### config.mk
export PLATFORM = ihp-sg13g2
export DESIGN_NAME = tick_sched
export DESIGN_NICKNAME = d
export VERILOG_FILES = /design/src/rtl/tick_sched.sv
export SDC_FILE = /design/constraint.sdc
export NUM_CORES = 1
export LEC_CHECK = 0
export BUFFER_PORTS_ARGS = -buffer_cell sg13g2_buf_2
export CORE_MARGIN = 17
export CORE_UTILIZATION = 55
export CTS_BUF_LIST = sg13g2_buf_4 sg13g2_buf_8 sg13g2_buf_16
export DETAILED_ROUTE_END_ITERATION = 8
export HOLD_SLACK_MARGIN = 0.08
export PLACE_DENSITY = 0.78
export SYNTH_ARGS = -nofsm -noshare
export SYNTH_HDL_FRONTEND = slang
export SYNTH_SLANG_ARGS = --single-unit
### constraint.sdc
create_clock -name clk -period 2.1 [get_ports clk]
set_clock_uncertainty 0.05 [all_clocks]
set_input_delay 0.105 -clock clk [delete_from_list [all_inputs] [get_ports clk]]
set_output_delay 0.105 -clock clk [all_outputs]
set_load 0.02 [all_outputs]
### src/rtl/tick_sched.sv
// tick_sched: run/pause/idle tick scheduler with a programmable period,
// a BCD tick digit with carry, and a free-running display scan counter.
module tick_sched (
  input  logic        clk,
  input  logic        reset,
  input  logic        start,
  input  logic        pause,
  input  logic        clear,
  input  logic        div_load,
  input  logic [26:0] div_val,
  output logic        tick,
  output logic [3:0]  digit,
  output logic        carry,
  output logic [1:0]  scan_sel,
  output logic [1:0]  state
);

  typedef enum logic [1:0] {
    IDLE  = 2'b00,
    RUN   = 2'b01,
    PAUSE = 2'b10
  } state_t;

  // 1 Hz at 50 MHz
  localparam logic [26:0] PER_RST = 27'd49_999_999;

  state_t      cur, nxt;
  logic [26:0] cnt;
  logic [26:0] per_reg;
  logic [18:0] scan_cnt;
  logic        counting;
  logic        at_end;

  // State register
  always_ff @(posedge clk or posedge reset) begin
    if (reset) cur <= IDLE;
    else       cur <= nxt;
  end

  // Next state: the highest-priority asserted command is selected first and
  // then applied, so a pause that is a no-op still masks a same-cycle start.
  always_comb begin
    nxt = cur;
    if (clear) begin
      nxt = IDLE;
    end else if (pause) begin
      if (cur == RUN) nxt = PAUSE;
    end else if (start) begin
      if (cur != RUN) nxt = RUN;
    end
    if (cur != IDLE && cur != RUN && cur != PAUSE) nxt = IDLE;
  end

  // Counting only on edges that stay in RUN; entering RUN from IDLE/PAUSE
  // does not count, which puts the first tick per_reg+1 edges after start.
  assign counting = (cur == RUN) && (nxt == RUN);
  assign at_end   = counting && (cnt == per_reg);

  // Period counter, tick, digit and carry
  always_ff @(posedge clk or posedge reset) begin
    if (reset) begin
      cnt   <= '0;
      digit <= '0;
      tick  <= 1'b0;
      carry <= 1'b0;
    end else begin
      tick  <= 1'b0;
      carry <= 1'b0;
      if (clear) begin
        cnt   <= '0;
        digit <= '0;
      end else if (at_end) begin
        cnt  <= '0;
        tick <= 1'b1;
        if (digit == 4'd9) begin
          digit <= '0;
          carry <= 1'b1;
        end else begin
          digit <= digit + 4'd1;
        end
      end else if (counting) begin
        cnt <= cnt + 27'd1;
      end
    end
  end

  // Period register: writable only while idle; zero is bumped to 1
  always_ff @(posedge clk or posedge reset) begin
    if (reset)                                  per_reg <= PER_RST;
    else if (div_load && cur == IDLE && !clear) per_reg <= (div_val == '0) ? 27'd1 : div_val;
  end

  // Free-running display scan counter
  always_ff @(posedge clk or posedge reset) begin
    if (reset) scan_cnt <= '0;
    else       scan_cnt <= scan_cnt + 19'd1;
  end

  assign scan_sel = scan_cnt[18:17];
  assign state    = cur;

endmodule

==> flow_metrics.py, run 1 <==
metrics = {
    "die": {
        "die_w_microns": 146.3,
        "die-height_microns": 146.3,
        "pin_count": 43,
        "rows": 29,
        "dieArea_sq_um": 21390,
        "start_util": 0.5655,
        "core_sq_um": 12260,
        "nWellTaps": 0,
    },
    "placed_design": {
        "dpl.cell_count": 418,
        "dp_hpwl_microns": 8805,
        "dpl-instance-area_sq_um": 7383,
        "gp_congestion": 0.5257,
        "io_buffers": 42,
    },
    "clock_network": {
        "numCtsBuffers": 17,
        "clockBufferDepth": 2,
        "clock_latency_ps": 460,
        "cts.sinks": 81,
        "cts_tree": "built",
        "clkTransAtPathRegs_ps": 40,
        "cts_max_level": 4,
        "cts-root-buf": "buf_4",
    },
    "global_route": {
        "overflow": 0,
        "antenna_found_initial": 0,
        "grt_pass1_vias": 3088,
        "track_usage": 0.08343,
        "grt_pass1_wl_microns": 19840,
        "grt_max_degree": 17,
    },
    "worst_hold_path": {
        "hold_depth": 5,
        "min_path_type": "input port to register",
    },
    "run": {
        "cap_violations": 0,
    },
    "setup_path": {
        "startpoint_type": "register",
        "cp.required_ps": 2390,
        "critPathArrivalTime_ps": 2170,
        "r2r_setup_slack_ps": 210,
        "end_kind": "register",
        "path_max_fanout": 6,
        "ff2ff_path_depth": 7,
        "critPathKind": "register to register",
    },
    "routing": {
        "avgViaCountPerCell": 6.080,
        "vias": 2967,
        "drt_wl_total_microns": 12270,
        "route.detailed.drc": 0,
        "drt.antenna.violating_nets": 0,
        "drt_first_pass_iters": 4,
        "wire_per_inst_microns": 25.15,
        "dr.first_iter.drc_count": 125,
    },
    "logic_synthesis": {
        "syn_nets": 399,
        "netlist_area_sq_um": 6933,
        "ys.flop_type": "dfrbpq_1",
        "yosysWarnings": 1,
        "syn_area_per_cell_sq_um": 18.94,
        "synth_cells": 366,
        "synth_seq_cells": 81,
        "yosysUniqueCellTypes": 28,
        "ys_seq_area_frac": 0.5724,
    },
    "timing": {
        "period_minus_slack_ps": 1887,
        "final.setup.tns_ps": 0,
        "drv_fanout": 1,
        "timing.slew.headroom": 0.8388,
        "final_hold_viol_count": 0,
        "tightestPinTransition_ps": 404.3,
        "hold_ws_ps": 102.6,
        "rsz0062_at_grt": "no",
        "finalSetupViolCount": 0,
        "post-route-period-util": 0.8984,
        "fmax_mhz": 530.0,
        "slew_viol_final": 0,
    },
    "finish": {
        "diodes": 0,
        "fill_cells": 515,
        "fin_util": 0.7198,
        "final_cell_mix": "dfrbpq_1, buf_2, xor2_1, nand2_1, dlygate4sd3_1",
        "finalInstanceArea_sq_um": 8825,
        "drive_above_1_share": 0.1311,
        "final_common_cell": "dfrbpq_1",
        "area_growth_pct": 27.30,
        "final_cells": 488,
        "layout.nets": 508,
    },
    "pwr": {
        "ir_drop_uv": 6322,
        "total_leakage_power_nw": 287.2,
        "p_per_area_nw_per_um2": 469.8,
    },
    "status": {
        "status": "finished with violations",
        "violations": "max-fanout violations",
    },
}
==> critical path, cell delays in order (launching register included) <==
cell and delay (ps):
dfrbpq_1 260, xor2_1 140, nand4_1 140, nor4_1 390, nand4_1 210, xor2_1 130
nor2_1 60, dlygate4sd3_1 380
==> synthesized netlist by cell type, types with 10 or more instances <==
cell type	count	area (sq um)
xnor2_1	29	420.9
xor2_1	38	551.6
inv_1	16	87.09
nand4_1	18	196.0
dfrbpq_1	81	3968
nand3_1	15	136.1
nand2_1	38	275.8
nor4_1	10	108.9
o21ai_1	26	235.9
nor2_1	30	217.7
==> cell families (layout without fill, tap and decap cells) <==
kind of cell / count (synthesis) / in the layout / share of synthesized area
DFF: 81 / 81 / 0.5724
buffers and inverters: 28 / 150 / 0.02591
and+or+nand+nor: 141 / 141 / 0.1835
muxes: 9 / 9 / 0.02355
AOI/OAI and AO/OA: 40 / 40 / 0.05443
xor gates and xnor gates: 67 / 67 / 0.1403
==> per-layer routing <==
layer	track usage	up-vias	wire (microns)	share of wire
Metal5	0	-	0	0
Metal4	0.003874	0	582	0.047
Metal3	0.1310	76	5577	0.45
Metal2	0.2086	1353	6114	0.50
Metal1	-	1538	-	-
==> through the flow <==
step	power, mW	worst slack (ps)
after detailed placement	2.431	462.7
after global routing	4.271	48.36
after CTS	4.166	267.5
final	4.146	213.4
after global placement	2.424	504.2
after floorplan	2.357	332.5
==> path summary, 6_finish.rpt <==
| kind | startpoint | to |
|---|---|---|
| worst max-delay path | cnt[23] | digit[2] |
| min in group asynchronous | reset | cnt[24] |
| worst max register to register | cnt[23] | digit[2] |
| worst min register to register | scan_cnt[13] | scan_cnt[13] |
| max in group asynchronous | reset | per_reg[20] |
| worst min-delay path | div_load | per_reg[3] |
==> power breakdown <==
| group | internal [mW] | switching [mW] |
|---|---|---|
| Combinational | 0.136 | 0.102 |
| Sequential | 2.18 | 0.0511 |
| Clock | 1.18 | 0.490 |
==> cell type report <==
type                    instances  area [sq um]  share of cell area
clock buffers                  17         740.3             0.08388
clock inverters                15         81.65            0.009252
inverters                      16         87.09            0.009868
multi-input cells             257          2785              0.3156
flip-flops and latches         81          3968              0.4496
repair buffers                102          1163              0.1318
==> repair_timing <==
item,4_1_cts,5_1_grt
hold buffers,38,0
resized for setup,0,0
endpoints found under the setup margin,0,0
endpoints found under the hold margin,47,0
setup buffers,0,0
(Power assumes the default switching activity.)
==> inputs of run 2 (changes only) <==
ABC_AREA = 1   (was default)
==> flow_metrics.py, run 2 <==
metrics = {
    "status": {
        "status": "finished with violations",
        "violations": "max-fanout violations",
    },
    "global_route": {
        "track_usage": 0.08622,
        "overflow": 0,
        "grt_pass1_wl_microns": 20820,
        "grt_pass1_vias": 3257,
        "antenna_found_initial": 0,
        "grt_max_degree": 17,
    },
    "routing": {
        "drt.antenna.violating_nets": 0,
        "wire_per_inst_microns": 24.20,
        "dr.first_iter.drc_count": 247,
        "vias": 3231,
        "avgViaCountPerCell": 6.051,
        "drt_first_pass_iters": 4,
        "drt_wl_total_microns": 12920,
        "route.detailed.drc": 0,
    },
    "setup_path": {
        "path_cells": "nand2_2 -> nor3_2 -> nand4_1 -> nor3_2 -> nand3_1 -> nor3_2 -> nand3_1 -> nor3_2 -> nand3_1 -> nand2_1",
        "ff2ff_path_depth": 10,
        "cp.required_ps": 2390,
        "end_kind": "register",
        "critPathArrivalTime_ps": 2200,
        "critPathKind": "register to register",
        "crit_family": "simple AND/OR/NAND/NOR gates",
        "slowest_stage": "dfrbpq_1",
        "startpoint_type": "register",
        "path_max_fanout": 4,
        "path_depth": 10,
        "cpMostUsedCell": "nor3_2",
        "cp_slowest_stage_delay_ps": 220,
        "crit_buf_inv": 0,
    },
    "clock_network": {
        "numCtsBuffers": 17,
        "cts-root-buf": "buf_4",
        "clock_latency_ps": 470,
        "clkTransAtPathRegs_ps": 40,
        "clockBufferDepth": 2,
        "cts_tree": "built",
        "cts_max_level": 4,
        "cts.sinks": 81,
    },
    "placed_design": {
        "dpl-instance-area_sq_um": 7408,
        "io_buffers": 42,
        "dp_worst_setup_slack_ps": 189.2,
        "dp_hpwl_microns": 9022,
        "gp_congestion": 0.5055,
    },
    "logic_synthesis": {
        "synth_comb_area_leader": "simple AND/OR/NAND/NOR gates",
        "ys_seq_area_frac": 0.5748,
        "synth_xor_area_frac": 0.06097,
        "syn_area_per_cell_sq_um": 16.88,
        "netlist_area_sq_um": 6904,
        "synthMuxAreaShare": 0.02103,
        "synth_seq_cells": 81,
        "synth_cells": 409,
        "yosysTopAreaCell": "dfrbpq_1",
        "syn_nets": 442,
        "yosysTopAreaCellShare": 0.5748,
        "synth_compound_area_frac": 0.07068,
        "yosysWarnings": 1,
        "yosysUniqueCellTypes": 25,
        "synth_common_cells": "dfrbpq_1, inv_1, nor2_1, nand2_1, o21ai_1",
        "synthTopCellsByArea": "dfrbpq_1, nor2_1, nand2_1",
        "yosys.cell_count.top_type": "dfrbpq_1",
        "ys.flop_type": "dfrbpq_1",
        "synthSimpleGateAreaFrac": 0.2221,
    },
    "finish": {
        "ff_latch_area_sq_um": 3968,
        "finalInstanceArea_sq_um": 8793,
        "layout.nets": 554,
        "fill_cells": 498,
        "final_cell_mix": "dfrbpq_1, inv_1, nor2_1",
        "drive_above_1_share": 0.1273,
        "diodes": 0,
        "area_growth_pct": 27.36,
        "final_common_cell": "dfrbpq_1",
        "multi_input_area_sq_um": 2587,
    },
    "timing": {
        "finalSetupViolCount": 0,
        "final.setup.tns_ps": 0,
        "post-route-period-util": 0.9105,
        "timing.slew.headroom": 0.8441,
        "drv_fanout": 1,
        "fmax_mhz": 523.0,
        "tightestPinTransition_ps": 390.8,
        "worst_slack_ps": 188.1,
        "period_minus_slack_ps": 1912,
        "slew_viol_final": 0,
        "final_hold_viol_count": 0,
        "hold_ws_ps": 116.9,
    },
    "die": {
        "core_sq_um": 12210,
        "pin_count": 43,
        "die-height_microns": 146.0,
        "start_util": 0.5655,
        "rows": 29,
        "nWellTaps": 0,
        "dieArea_sq_um": 21330,
        "die_w_microns": 146.0,
    },
    "worst_hold_path": {
        "min_path_type": "input port to register",
        "hold_depth": 3,
    },
    "pwr": {
        "p_per_area_nw_per_um2": 480.1,
        "total_leakage_power_nw": 286.3,
        "ir_drop_uv": 4465,
    },
    "run": {
        "cap_violations": 0,
    },
}
run 2: cell types whose count changed in the layout (fill, tap and decap cells not counted), moves of 5 or more:
cell / before / now
xor2_1: 38 / 10
inv_1: 31 / 67
xnor2_1: 29 / 19
and4_1: 6 / 0
nor3_1: 4 / 22
a21oi_1: 9 / 14
nand4_1: 18 / 8
nor2_1: 30 / 50
o21ai_1: 26 / 32
nand2_1: 38 / 45
run 2: per-stage QoR:
stage | std cells | utilization | total power [mW]
2_1_floorplan | 409 | - | 2.407
3_3_place_gp | 467 | 0.6069 | 2.479
3_5_place_dp | 467 | 0.6069 | 2.492
4_1_cts | 533 | 0.7197 | 4.226
5_1_grt | 534 | 0.7203 | 4.347
6_report | 534 | 0.7203 | 4.221
run 2: cell type report:
type | count | area share
clock inverter | 15 | 0.009286
sequential | 81 | 0.4513
timing repair buffer | 102 | 0.1288
multi-input combinational | 267 | 0.2943
clock buffer | 17 | 0.08419
inverter | 52 | 0.03219
run 2: layer usage:
layer | wire [microns] | share of wire | GRT usage
Metal5 | 0 | 0 | 0
Metal4 | 536 | 0.041 | 0.002375
Metal3 | 5469 | 0.42 | 0.1293
Metal2 | 6916 | 0.54 | 0.2252
run 2: cell families after synthesis:
kind of cell / count (synthesis)
AO/OA/AOI/OAI: 52
XOR/XNOR: 29
buffers and inverters: 61
flip-flops: 81
multiplexers: 8
AND/OR/NAND/NOR: 178
run 2: final timing paths:
check	startpoint	to	slack (ps)
worst min-delay path	div_val[17]	per_reg[17]	120
worst min register to register	scan_cnt[15]	scan_cnt[15]	230
min in group asynchronous	reset	scan_cnt[3]	290
max in group asynchronous	reset	per_reg[18]	1090
worst max register to register	scan_cnt[0]	scan_cnt[18]	190
worst max-delay path	scan_cnt[0]	scan_cnt[18]	190
run 2: power by group:
part / switching, mW / internal [mW]
Clock: 0.504 / 1.19
Combinational: 0.124 / 0.137
Sequential: 0.0610 / 2.21
Total: 0.689 / 3.53
run 2: tightest hold or removal path: stages:
cell	delay, ps
dlygate4sd3_1	350
buf_2	80
o21ai_1	60
run 2: what timing repair did:
action                                  in CTS  in global routing
hold buffers                                34                  0
setup buffers                                0                  1
resized for setup                            0                  0
endpoints found under the setup margin       0                  1
hold endpoints to repair                    57                  0
==> inputs of run 3 (changes only) <==
MAX_ROUTING_LAYER = Metal4   (was default)
==> flow_metrics.py, run 3 (synthesized netlist as in run 2, its figures left out) <==
metrics = {
    "routing": {
        "route.detailed.drc": 0,
        "dr.first_iter.drc_count": 222,
        "metal4_length_microns": 538,
        "dr_wl_metal3_microns": 5483,
        "wl_metal2_microns": 6892,
        "avgViaCountPerCell": 6.118,
        "vias": 3267,
        "drt_first_pass_iters": 4,
        "drt_wl_total_microns": 12910,
        "wire_per_inst_microns": 24.18,
        "drt.antenna.violating_nets": 0,
    },
    "die": {
        "start_util": 0.5655,
        "nWellTaps": 0,
        "die_w_microns": 146.0,
        "dieArea_sq_um": 21330,
        "die-height_microns": 146.0,
        "pin_count": 43,
        "rows": 29,
        "core_sq_um": 12210,
    },
    "worst_hold_path": {
        "min_path_type": "input port to register",
        "hp-start": "div_val[14]",
        "min_to": "per_reg[14]",
        "hold_depth": 3,
    },
    "global_route": {
        "grt_pass1_vias": 3279,
        "grt_max_degree": 17,
        "grt_pass1_wl_microns": 20880,
        "track_usage": 0.1197,
        "overflow": 0,
        "antenna_found_initial": 0,
    },
    "timing": {
        "timing.slew.headroom": 0.8488,
        "hold_ws_ps": 119.2,
        "final_hold_viol_count": 0,
        "tightestPinTransition_ps": 379.0,
        "period_minus_slack_ps": 1909,
        "post-route-period-util": 0.9092,
        "fmax_mhz": 523.8,
        "drv_fanout": 1,
        "slew_viol_final": 0,
        "finalSetupViolCount": 0,
    },
    "pwr": {
        "power.total_mw": 4.215,
        "p_per_area_nw_per_um2": 479.3,
        "power_frac_clock": 0.400,
        "p_int_mw": 3.530,
        "p_sw_uw": 684.1,
        "ir_drop_uv": 4467,
        "sw_frac_of_total": 0.1623,
        "pwr-share-comb": 0.062,
        "total_leakage_power_nw": 286.3,
        "seqPwrFrac": 0.538,
    },
    "clock_network": {
        "cts_resized": 0,
        "cts_max_level": 4,
        "numCtsBuffers": 17,
        "cts_tree": "built",
        "cts.sinks": 81,
        "clkTransAtPathRegs_ps": 40,
        "cts-root-buf": "buf_4",
        "clock_latency_ps": 460,
        "clockBufferDepth": 2,
    },
    "finish": {
        "layout.nets": 554,
        "fin_util": 0.7203,
        "diodes": 0,
        "area_growth_pct": 27.36,
        "drive_above_1_share": 0.1273,
        "final_cell_mix": "dfrbpq_1, inv_1, nor2_1",
        "fill_cells": 498,
        "final_common_cell": "dfrbpq_1",
        "final_cells": 534,
    },
    "setup_path": {
        "startpoint_type": "register",
        "cp-startpoint": "scan_cnt[0]",
        "end_kind": "register",
        "ff2ff_path_depth": 10,
        "worstReg2RegStart": "scan_cnt[0]",
        "path_max_fanout": 4,
        "r2r-end": "scan_cnt[18]",
        "critPathArrivalTime_ps": 2190,
        "cp.required_ps": 2380,
        "r2r_setup_slack_ps": 190,
        "critPathKind": "register to register",
    },
    "placed_design": {
        "gp_congestion": 0.6268,
        "dp_hpwl_microns": 9022,
        "io_buffers": 42,
        "dpl.cell_count": 467,
    },
    "status": {
        "violations": "max-fanout violations",
        "status": "finished with violations",
    },
    "run": {
        "cap_violations": 0,
    },
}
-- run 3: cell type report --
cell class,instances,area [sq um],area share
timing repair buffer,102,1132,0.1288
inverter,52,283.0,0.03219
clock inverter,15,81.65,0.009286
clock buffer,17,740.3,0.08419
multi-input combinational,267,2587,0.2943
sequential,81,3968,0.4513
-- run 3: routing by layer --
metal / up-vias / part of all wire / track usage
Metal1: 1657 / - / -
Metal2: 1505 / 0.53 / 0.2244
Metal3: 105 / 0.42 / 0.1293
Metal4: 0 / 0.042 / 0.002375
Metal5: - / 0 / -
-- run 3: stage by stage --
| step | area [sq um] | setup TNS [ps] | setup WS, ps |
|---|---|---|---|
| final | 8793 | 0 | 190.7 |
| after global routing | 8793 | -8.585 | -8.585 |
| after floorplan | 6904 | 0 | 332.5 |
| after CTS | 8785 | 0 | 189.5 |
| after detailed placement | 7408 | 0 | 189.2 |
| after global placement | 7408 | 0 | 361.6 |
-- run 3: worst max path at each step --
stage	end	slack, ps	depth (start not counted)
finish	scan_cnt[18]	190	10
global placement	scan_cnt[18]	360	11
floorplan	carry	330	1
global route	scan_cnt[18]	-9	11
CTS	scan_cnt[18]	190	10
detailed placement	scan_cnt[18]	190	10
-- run 3: power groups by stage --
stage          Clock [mW]  Combinational, mW  Sequential [mW]
2_1_floorplan           0              0.135             2.27
3_3_place_gp            0              0.194             2.29
3_5_place_dp            0              0.203             2.29
4_1_cts              1.71              0.251             2.27
5_1_grt              1.78              0.285             2.28
6_report             1.68              0.263             2.27
-- run 3: worst max-delay path, cell delays in order, from the launching register on --
cell	delay, ps
dfrbpq_1	220
nand2_2	90
nor3_2	110
nand4_1	210
nor3_2	170
nand3_1	200
nor3_2	160
nand3_1	200
nor3_2	160
nand3_1	130
nand2_1	80
-- run 3: what timing repair did --
action                                  CTS  global route
setup buffers                             0             1
hold buffers                             34             0
hold endpoints to repair                 57             0
endpoints found under the setup margin    0             1
